[src/rtl/adc_cal_pkg.sv]
// adc_cal_pkg: shared sizes, constants and FSM state type for the ADC offset calibrator
package adc_cal_pkg;
  localparam int ADC_WAYS = 8;
  localparam int ADC_BITS = 9;
  localparam int TRIM_BITS = 8;
  localparam int AVG_LOG2 = 4;
  localparam int SETTLE_SAMPLES = 8;
  localparam int MIDSCALE = 256;
  localparam int ACC_BITS = ADC_BITS + AVG_LOG2;
  localparam int CNT_BITS = 6;
  localparam int WAY_BITS = $clog2(ADC_WAYS);
  localparam int BIT_BITS = $clog2(TRIM_BITS);
  localparam logic [TRIM_BITS-1:0] TRIM_RESET = 8'h80;
  localparam logic [ACC_BITS-1:0] ACC_THRESH = ACC_BITS'(MIDSCALE << AVG_LOG2);
  typedef enum logic [2:0] {IDLE, SETTLE, ACCUM, DECIDE, NEXT_WAY, DONE} cal_state_t;
endpackage

[src/rtl/adc_offset_cal_if.sv]
// adc_offset_cal_if: control, sample stream, manual trim port and trim outputs of the calibrator
interface adc_offset_cal_if;
  import adc_cal_pkg::*;
  logic start;
  logic busy;
  logic done;
  logic adc_valid;
  logic [ADC_WAYS*ADC_BITS-1:0] adc_data;
  logic cfg_wen;
  logic [WAY_BITS-1:0] cfg_way;
  logic [TRIM_BITS-1:0] cfg_trim;
  logic [ADC_WAYS*TRIM_BITS-1:0] osp;
  logic [ADC_WAYS*TRIM_BITS-1:0] osm;
  modport master(output start, adc_valid, adc_data, cfg_wen, cfg_way, cfg_trim, input busy, done, osp, osm);
  modport slave(input start, adc_valid, adc_data, cfg_wen, cfg_way, cfg_trim, output busy, done, osp, osm);
endinterface

[src/rtl/adc_cal_avg.sv]
// adc_cal_avg: discards the first skip strobes after clear, then accumulates the next avg_n samples
module adc_cal_avg
  import adc_cal_pkg::*;
(
  input  logic clock,
  input  logic reset,
  input  logic clear,
  input  logic valid,
  input  logic [ADC_BITS-1:0] data,
  input  logic [CNT_BITS-1:0] skip,
  input  logic [CNT_BITS-1:0] avg_n,
  output logic [ACC_BITS-1:0] acc,
  output logic skip_done,
  output logic acc_done
);
  logic [CNT_BITS-1:0] cnt, cnt_n;
  assign cnt_n = cnt + 1'b1;
  assign skip_done = valid && cnt_n == skip;
  assign acc_done = valid && cnt_n == skip + avg_n;
  always_ff @(posedge clock) begin
    if (reset || clear) begin
      cnt <= '0;
      acc <= '0;
    end else if (valid) begin
      cnt <= cnt_n;
      if (cnt >= skip) acc <= acc + ACC_BITS'(data);
    end
  end
endmodule

[src/rtl/adc_offset_cal.sv]
// adc_offset_cal: per-way SAR search of comparator offset trims driven by averaged ADC output
module adc_offset_cal
  import adc_cal_pkg::*;
(
  input logic clock,
  input logic reset,
  adc_offset_cal_if.slave bus
);
  cal_state_t state, state_n;
  logic [WAY_BITS-1:0] way;
  logic [BIT_BITS-1:0] bit_idx;
  logic [TRIM_BITS-1:0] trim [ADC_WAYS];
  logic [ACC_BITS-1:0] acc;
  logic skip_done, acc_done, avg_clear, last_way;
  assign last_way = way == WAY_BITS'(ADC_WAYS - 1);
  assign avg_clear = state != SETTLE && state != ACCUM;
  adc_cal_avg u_avg (
    .clock(clock),
    .reset(reset),
    .clear(avg_clear),
    .valid(bus.adc_valid),
    .data(bus.adc_data[way*ADC_BITS +: ADC_BITS]),
    .skip(CNT_BITS'(SETTLE_SAMPLES)),
    .avg_n(CNT_BITS'(1 << AVG_LOG2)),
    .acc(acc),
    .skip_done(skip_done),
    .acc_done(acc_done)
  );
  always_comb begin
    state_n = state;
    case (state)
      IDLE: state_n = bus.start ? SETTLE : IDLE;
      SETTLE: state_n = skip_done ? ACCUM : SETTLE;
      ACCUM: state_n = acc_done ? DECIDE : ACCUM;
      DECIDE: state_n = bit_idx == '0 ? NEXT_WAY : SETTLE;
      NEXT_WAY: state_n = last_way ? DONE : SETTLE;
      default: state_n = IDLE;
    endcase
  end
  always_ff @(posedge clock) begin
    if (reset) begin
      state <= IDLE;
      way <= '0;
      bit_idx <= '0;
      for (int i = 0; i < ADC_WAYS; i++) trim[i] <= TRIM_RESET;
    end else begin
      state <= state_n;
      case (state)
        IDLE: begin
          if (bus.start) begin
            way <= '0;
            bit_idx <= BIT_BITS'(TRIM_BITS - 1);
            trim[0] <= TRIM_RESET;
          end else if (bus.cfg_wen) begin
            trim[bus.cfg_way] <= bus.cfg_trim;
          end
        end
        DECIDE: begin
          if (acc > ACC_THRESH) trim[way][bit_idx] <= 1'b0;
          if (bit_idx != '0) begin
            trim[way][bit_idx - 1'b1] <= 1'b1;
            bit_idx <= bit_idx - 1'b1;
          end
        end
        NEXT_WAY: begin
          if (!last_way) begin
            way <= way + 1'b1;
            bit_idx <= BIT_BITS'(TRIM_BITS - 1);
            trim[way + 1'b1] <= TRIM_RESET;
          end
        end
        default: ;
      endcase
    end
  end
  assign bus.busy = state != IDLE && state != DONE;
  assign bus.done = state == DONE;
  for (genvar i = 0; i < ADC_WAYS; i++) begin : g_trim
    assign bus.osp[i*TRIM_BITS +: TRIM_BITS] = trim[i];
    assign bus.osm[i*TRIM_BITS +: TRIM_BITS] = ~trim[i];
  end
endmodule

[src/flat_wrapper.sv]
// flat-port wrapper written by rule: the top's interface ports become plain ports
module adc_offset_cal_flat import adc_cal_pkg::*;
  (clock, reset, bus_start, bus_adc_valid, bus_adc_data, bus_cfg_wen, bus_cfg_way, bus_cfg_trim, bus_busy, bus_done, bus_osp, bus_osm);
  adc_offset_cal_if bus_i ();
  input logic clock;
  input logic reset;
  input wire logic [$bits(bus_i.start)-1:0] bus_start;
  input wire logic [$bits(bus_i.adc_valid)-1:0] bus_adc_valid;
  input wire logic [$bits(bus_i.adc_data)-1:0] bus_adc_data;
  input wire logic [$bits(bus_i.cfg_wen)-1:0] bus_cfg_wen;
  input wire logic [$bits(bus_i.cfg_way)-1:0] bus_cfg_way;
  input wire logic [$bits(bus_i.cfg_trim)-1:0] bus_cfg_trim;
  output wire logic [$bits(bus_i.busy)-1:0] bus_busy;
  output wire logic [$bits(bus_i.done)-1:0] bus_done;
  output wire logic [$bits(bus_i.osp)-1:0] bus_osp;
  output wire logic [$bits(bus_i.osm)-1:0] bus_osm;
  assign bus_i.start = bus_start;
  assign bus_i.adc_valid = bus_adc_valid;
  assign bus_i.adc_data = bus_adc_data;
  assign bus_i.cfg_wen = bus_cfg_wen;
  assign bus_i.cfg_way = bus_cfg_way;
  assign bus_i.cfg_trim = bus_cfg_trim;
  assign bus_busy = bus_i.busy;
  assign bus_done = bus_i.done;
  assign bus_osp = bus_i.osp;
  assign bus_osm = bus_i.osm;
  adc_offset_cal u_core (.clock(clock), .reset(reset), .bus(bus_i));
endmodule
[config.mk]
export PLATFORM = asap7
export DESIGN_NAME = adc_offset_cal_flat
export DESIGN_NICKNAME = d
export VERILOG_FILES = /design/src/rtl/adc_cal_pkg.sv /design/src/rtl/adc_offset_cal_if.sv /design/src/rtl/adc_cal_avg.sv /design/src/rtl/adc_offset_cal.sv /design/src/flat_wrapper.sv
export SDC_FILE = /design/constraint.sdc
export NUM_CORES = 1
export LEC_CHECK = 0
export ABC_AREA = 1
export BUFFER_PORTS_ARGS = -buffer_cell BUFx2_ASAP7_75t_R
export CAP_MARGIN = 20
export CORE_MARGIN = 1.5
export CORE_UTILIZATION = 45
export CORNER = TC
export DETAILED_ROUTE_END_ITERATION = 8
export PLACE_DENSITY = 0.7
export SLEW_MARGIN = 10
export SYNTH_ARGS = -nofsm -noshare
export SYNTH_HDL_FRONTEND = slang
export SYNTH_SLANG_ARGS = --single-unit
[constraint.sdc]
# times in ps, capacitances in fF
create_clock -name clock -period 690 [get_ports clock]
set_input_delay 0 -clock clock [delete_from_list [all_inputs] [get_ports clock]]
set_output_delay 0 -clock clock [all_outputs]
set_load 1 [all_outputs]
==> run summary, run 1 <==
Syn avg cell area = 0.114 um2
Worst EP arrival = 629 ps
Die Width = 18.5 um
Final setup viols = 0
Seq/Total Area, Yosys = 0.247
Period utilization = 0.820
DR iter-0 viols = 154
Latest clock arrival within the worst-skew pair = 69 ps
Adder-Cell Fraction of Synth Area = 0.00188
GR Util All Layers = 0.0946
Share of cells above drive strength 1 = 0.306
Clk buf depth = 2
Root Driver = BUFx4
IO Pins = 218
Syn_nets = 1,044
Crit path buf inv count = 4
Worst hold margin = 0.488 ps
Setup crit start kind = register
Crit end category = register
Post-synthesis xor/xnor area fraction = 0.0133
Hold Fails Final Rpt = 0
Area post-placement = 124 um2
Worst-case clock skew = 6.68 ps
P&R area growth vs syn = 17.5%
PortBufs = 217
H-Tree Level Count = 3
WL final = 2710 um
Slew margin rel. = 0.264
Post-synth top area cell = DFFHQNx1
Router iterations before antenna repair = 3
Crit path max fanout = 11
DRC = 0
Leak = 119 nW
Initial Util = 0.455
Power Density = 2490 nW/um2
CTS tree = built
Top-area cell type share of the netlist area = 0.247
WP data required = 754 ps
Num CTS Buffers = 9
Count leader, synth = INVx1
Die Y = 18.5 um
Top FF cell, synth = DFFHQNx1
Yosys reg bits = 92
Wire length per cell = 2.11 um
Final instance area = 127 um2
Max-slew violations = 0
Clock sink count = 92
Row count = 57
Critical path's largest stage delay = 82 ps
Syn Std Cell Area = 108 um2
Ys async rst share = 0
Pin count of the biggest net entering global routing = 50
Most frequent cells after synthesis = 158 x INVx1, 138 x OAI21x1, 129 x NOR2x1, 117 x NAND2x1, 92 x DFFHQNx1
CP top delay family = buffers and inverters
Synth area leaders = DFFHQNx1 25%, OAI21x1 15%, NOR2x1 10%
Yosys warns = 1
Total gr overflow = 0
Status = finished, final reports clean
Place WS = 136 ps
Worst path cell trace = INVx1 -> AND3x1 -> OAI21x1 -> NOR2x1 -> INVx2 -> AND2x2 -> INVx1 -> AO21x1 -> INVx1 -> OAI21x1 -> OAI21x1
Vias per cell = 6.80
Final core occ = 0.534
Min-delay worst type = in2reg
VDD IR-drop max = 1.49 mV
Fin nets = 1,250
Core ar. = 239 um2
Vias = 8,705
Min Tclk post-route = 566 ps
Number of global-route vias before repair = 7,996
RD Place Congestion = 0.564
Simple-Gate Fraction of Synth Area = 0.356
Die area = 343 um2
N_diodes = 0
Slowest CP cell = AO21x1
Mapped Cells = 955
Crit Path Category = reg2reg
Setup repair bufs after CTS = 0
Post-DP HPWL = 2220 um
Synth unique cells = 36
Compound-Gate Fraction of Synth Area = 0.278
Setup WS post-layout = 124 ps
Max-cap check violation count = 0
Largest family of logic cells by synthesized area = simple AND/OR/NAND/NOR gates
Clock transition at the registers of the reported paths = 33 ps
RSZ-0062 raised after global routing = no
Max frequency = 1770 MHz
First-pass GRT wire length = 4190 um
ANT nets after route = 0
Setup TNS Final = 0 ps
Worst-Margin Slew = 236 ps
[routing by layer]
metal / share of wire / GRT usage / routed length [um] / up-vias
M7: 0 / 0 / 0 / -
M6: 0 / 0 / 0 / 0
M1: - / - / - / 3442
M3: 0.46 / 0.177 / 1240 / 513
M2: 0.39 / 0.226 / 1050 / 4589
M4: 0.093 / 0.0248 / 253 / 161
M5: 0.060 / 0.0348 / 163 / 0
[tightest hold or removal path: cells and delay by family]
kind | cells | cell delay [ps]
AO/OA/AOI/OAI | 4 | 47
buffers and inverters | 1 | 16
AND/OR/NAND/NOR | 2 | 26
[flip-flops by register name, indices dropped and copies added, names as in the netlist]
signal,count
u_core.way,3
u_core.trim,64
u_core.state,3
u_core.bit_idx,3
u_core.u_avg.cnt,6
u_core.u_avg.acc,13
[through the flow]
| step | instances | power (mW) |
|---|---|---|
| 2_1_floorplan | 955 | 0.213 |
| 3_3_place_gp | 1251 | 0.228 |
| 3_5_place_dp | 1252 | 0.228 |
| 4_1_cts | 1280 | 0.317 |
| 5_1_grt | 1280 | 0.325 |
| 6_report | 1280 | 0.317 |
[layout make-up]
class / count / area [um2]
fillers: 1327 / 111
multi-input cells: 659 / 70.4
flip-flops and latches: 92 / 26.8
repair buffers: 235 / 17.3
inverters: 164 / 7.29
well taps: 114 / 3.32
clock inverters: 6 / 1.22
clock buffers: 10 / 1.04
[cell families (layout without fill, tap and decap cells)]
kind of cell,Yosys count,count (layout)
buf+inv,204,415
simple gates,385,385
flops,92,92
fa+ha+maj,1,1
compound gates,264,264
xor+xnor,9,9
[timing repair]
action,4_1_cts,5_1_grt
hold buffers,12,0
hold endpoints to repair,9,0
resized for setup,0,0
endpoints found under the setup margin,0,0
[power by group]
part	total, mW	switching, mW	internal [mW]	leakage, nW
clock	0.0947	0.0625	0.0322	2.01
sequential	0.162	0.00228	0.159	20.2
combinational	0.0605	0.0382	0.0222	96.4
[worst paths after layout]
path	slack, ps	depth (start not counted)	from	end
max reg2reg	124	11	u_core.state[2]	u_core.trim[0][7]
min reg2reg	66	2	u_core.u_avg.cnt[1]	u_core.u_avg.cnt[1]
max	124	11	u_core.state[2]	u_core.trim[0][7]
min	0.5	7	bus_adc_data[62]	u_core.u_avg.acc[8]
[placed cells by master, fill, tap and decap left out, drive strengths merged]
| cell | synthesis | layout |
|---|---|---|
| BUF | 40 | 245 |
| INV | 164 | 167 |
| NOR2 | 142 | 142 |
| OAI21 | 138 | 138 |
| NAND2 | 136 | 136 |
| DFFHQN | 92 | 92 |
| AOI21 | 55 | 55 |
| AND3 | 33 | 33 |
| OA21 | 30 | 30 |
| AO21 | 28 | 28 |
| NAND3 | 27 | 27 |
| AND2 | 24 | 24 |
| NOR3 | 14 | 14 |
| XOR2 | 8 | 8 |
| OR3 | 6 | 6 |
| AOI221 | 5 | 5 |
| CKINVDC | 0 | 3 |
| OA211 | 2 | 2 |
| AO22 | 2 | 2 |
| OR4 | 1 | 1 |
| AO31 | 1 | 1 |
| XNOR2 | 1 | 1 |
| OAI22 | 1 | 1 |
| OR5 | 1 | 1 |
| AOI211 | 1 | 1 |
| OR2 | 1 | 1 |
| AO32 | 1 | 1 |
| FA | 1 | 1 |
(Power assumes the default switching activity.)
==> run 2: changes to the inputs <==
==> constraint.sdc (replaced) <==
# times in ps, capacitances in fF
create_clock -name clock -period 588 [get_ports clock]
set_input_delay 0 -clock clock [delete_from_list [all_inputs] [get_ports clock]]
set_output_delay 0 -clock clock [all_outputs]
set_load 1 [all_outputs]
==> run 2 against run 1 <==
Effect of this change:
- design area is 0.40% higher
- critical endpoint is now u_core.trim[7][7]
- cell count rose by 0.23%
- clock skew is 0.74 ps lower
- largest power group unchanged
- non-clock buffer count grew 3
- highest routed layer unchanged
==> run summary, run 2 (synthesis gave the netlist of run 1 again) <==
Worst EP arrival = 616 ps (-13 ps)
CP top delay family = simple AND/OR/NAND/NOR gates
RD Place Congestion = 0.576 (+2.3%)
Critical path's largest stage delay = 70 ps (-11 ps)
Max-slew violations = 0 (unchanged)
Leak = 120 nW (+0.93%)
Post-DP HPWL = 2220 um (about the same)
Max-cap check violation count = 0 (unchanged)
WP data required = 643 ps (-111 ps)
Worst-case clock skew = 5.94 ps (-0.737 ps)
Hold Fails Final Rpt = 0 (unchanged)
Die Width = 18.5 um (unchanged)
PortBufs = 217 (unchanged)
Commonest non-fill, non-tap cell in the layout = BUFx2
Fillcell total = 1,322 (-0.38%)
Worst-Margin Slew = 222 ps (-13.1 ps)
Latest clock arrival within the worst-skew pair = 69 ps (about the same)
Worst path cell trace = INVx1 -> AND3x1 -> NAND2x2 -> AOI21x1 -> INVx4 -> OAI21x1 -> NOR2x1 -> NAND2x1 -> NOR2x2 -> NAND2x1 -> AND2x2 -> AOI21x1 -> BUFx3 -> NAND2x2 -> NOR3x1 -> NOR2x1
Regs by FF count = u_core.trim x64, u_core.u_avg.acc x13, u_core.u_avg.cnt x6
Num CTS Buffers = 9 (unchanged)
Setup TNS Final = 0 ps (unchanged)
IO Pins = 218 (unchanged)
Router iterations before antenna repair = 4 (+1)
Commonest non-fill, non-tap cells in the layout = 230 x BUFx2, 158 x INVx1, 138 x OAI21x1
Die Y = 18.5 um (unchanged)
Core ar. = 239 um2 (unchanged)
Max frequency = 1780 MHz (+0.80%)
Clk buf depth = 2 (unchanged)
Status = finished, final reports clean
Most flops, register = u_core.trim
DR iter-0 viols = 100 (-35%)
Internal power = 0.275 mW (+29%)
Clock sink count = 92 (unchanged)
Total gr overflow = 0 (unchanged)
Number of flip-flops in the largest register = 64 (unchanged)
DRC = 0 (unchanged)
Share of cells above drive strength 1 = 0.308 (+0.00178)
Period utilization = 0.954 (+0.135)
Vias = 8,666 (-0.45%)
GR Util All Layers = 0.0942 (-0.000394)
Pin count of the biggest net entering global routing = 50 (unchanged)
P&R area growth vs syn = 17.9%
Crit Path Category = reg2reg
Crit end category = register
Comb power frac = 0.180 (-0.011)
Row count = 57 (unchanged)
Clock transition at the registers of the reported paths = 30 ps (-3 ps)
Clk pwr share = 0.339 (+0.040)
Final core occ = 0.536 (+0.00214)
Reg power frac = 0.481 (-0.029)
Die area = 343 um2 (unchanged)
Initial Util = 0.455 (unchanged)
Min Tclk post-route = 561 ps (-4.46 ps)
ANT nets after route = 0 (unchanged)
Power Total = 0.394 mW (+25%)
Slew margin rel. = 0.305 (+0.0408)
Slowest CP cell = DFFHQNx1
Power Density = 3080 nW/um2 (+24%)
Setup crit start kind = register
Fin nets = 1,253 (+0.24%)
Vias per cell = 6.75 (-0.68%)
Number of global-route vias before repair = 7,946 (-0.63%)
WL final = 2720 um (+0.55%)
Switching part of the total power = 0.303 (-0.0227)
RSZ-0062 raised after global routing = no
Min-delay worst type = in2reg
Wire length per cell = 2.12 um (+0.32%)
First-pass GRT wire length = 4170 um (-0.43%)
N_diodes = 0 (unchanged)
Root Driver = BUFx4
Crit path buf inv count = 3 (-1)
Final setup viols = 0 (unchanged)
NetSw = 0.119 mW (+16%)
VDD IR-drop max = 1.88 mV (+26%)
Crit path max fanout = 11 (unchanged)
CTS tree = built
H-Tree Level Count = 3 (unchanged)
-- run 2: changes by cell type in the layout (fill, tap and decap cells not counted), sizes merged --
cell and delta:
INV -2, CKINVDC -1, BUF +6
-- run 2: per-layer routing --
metal | track usage | up-vias | routed length (um)
M7 | 0 | - | 0
M6 | 0 | 0 | 0
M5 | 0.0347 | 0 | 169
M4 | 0.0242 | 165 | 229
M3 | 0.178 | 455 | 1250
M2 | 0.223 | 4598 | 1070
M1 | - | 3448 | -
-- run 2: layout make-up --
class | count | area [um2] | area share
multi-input cells | 659 | 70.4 | 0.551
flip-flops and latches | 92 | 26.8 | 0.210
repair buffers | 238 | 17.5 | 0.137
inverters | 164 | 7.29 | 0.0570
well taps | 114 | 3.32 | 0.0260
clock buffers | 13 | 1.79 | 0.0140
clock inverters | 3 | 0.787 | 0.00615
-- run 2: final timing paths --
path	slack (ps)	to	from	cells after the start
worst max-delay path	27	u_core.trim[7][7]	u_core.state[1]	16
worst min-delay path	3	u_core.trim[2][1]	bus_cfg_trim[1]	5
worst max register to register	27	u_core.trim[7][7]	u_core.state[1]	16
worst min register to register	67	u_core.u_avg.cnt[3]	u_core.u_avg.cnt[3]	2
-- run 2: stage by stage --
step | instance area [um2] | hold WS (ps) | cells | setup slack (ps)
CTS | 128 | 0.952 | 1283 | 27.2
global placement | 124 | 32.6 | 1254 | 35.4
floorplan | 108 | 23.6 | 955 | 109
global route | 128 | 1.36 | 1283 | 4.82
finish | 128 | 3.09 | 1283 | 26.9
detailed placement | 124 | 32.6 | 1254 | 27.9
-- run 2: power by group through the flow --
stage | registers [mW] | logic [mW] | clock network, mW
after floorplan | 0.198 | 0.0518 | 0
after global placement | 0.198 | 0.0695 | 0
after detailed placement | 0.198 | 0.0697 | 0
after CTS | 0.190 | 0.0711 | 0.135
after global routing | 0.190 | 0.0741 | 0.141
final | 0.190 | 0.0710 | 0.134
-- run 2: repair_timing --
action                    4_1_cts  5_1_grt
gates resized for setup         0        0
hold endpoints to repair       14        0
hold buffers                   13        0
setup buffers                   0        0
-- run 2: worst reg2reg max path, delay by kind of cell (launching register included) --
| kind | cells | stage delay [ps] |
|---|---|---|
| AND/OR/NAND/NOR | 10 | 271 |
| AO/OA/AOI/OAI | 3 | 117 |
| buffers and inverters | 3 | 91 |
| flip-flops | 1 | 70 |
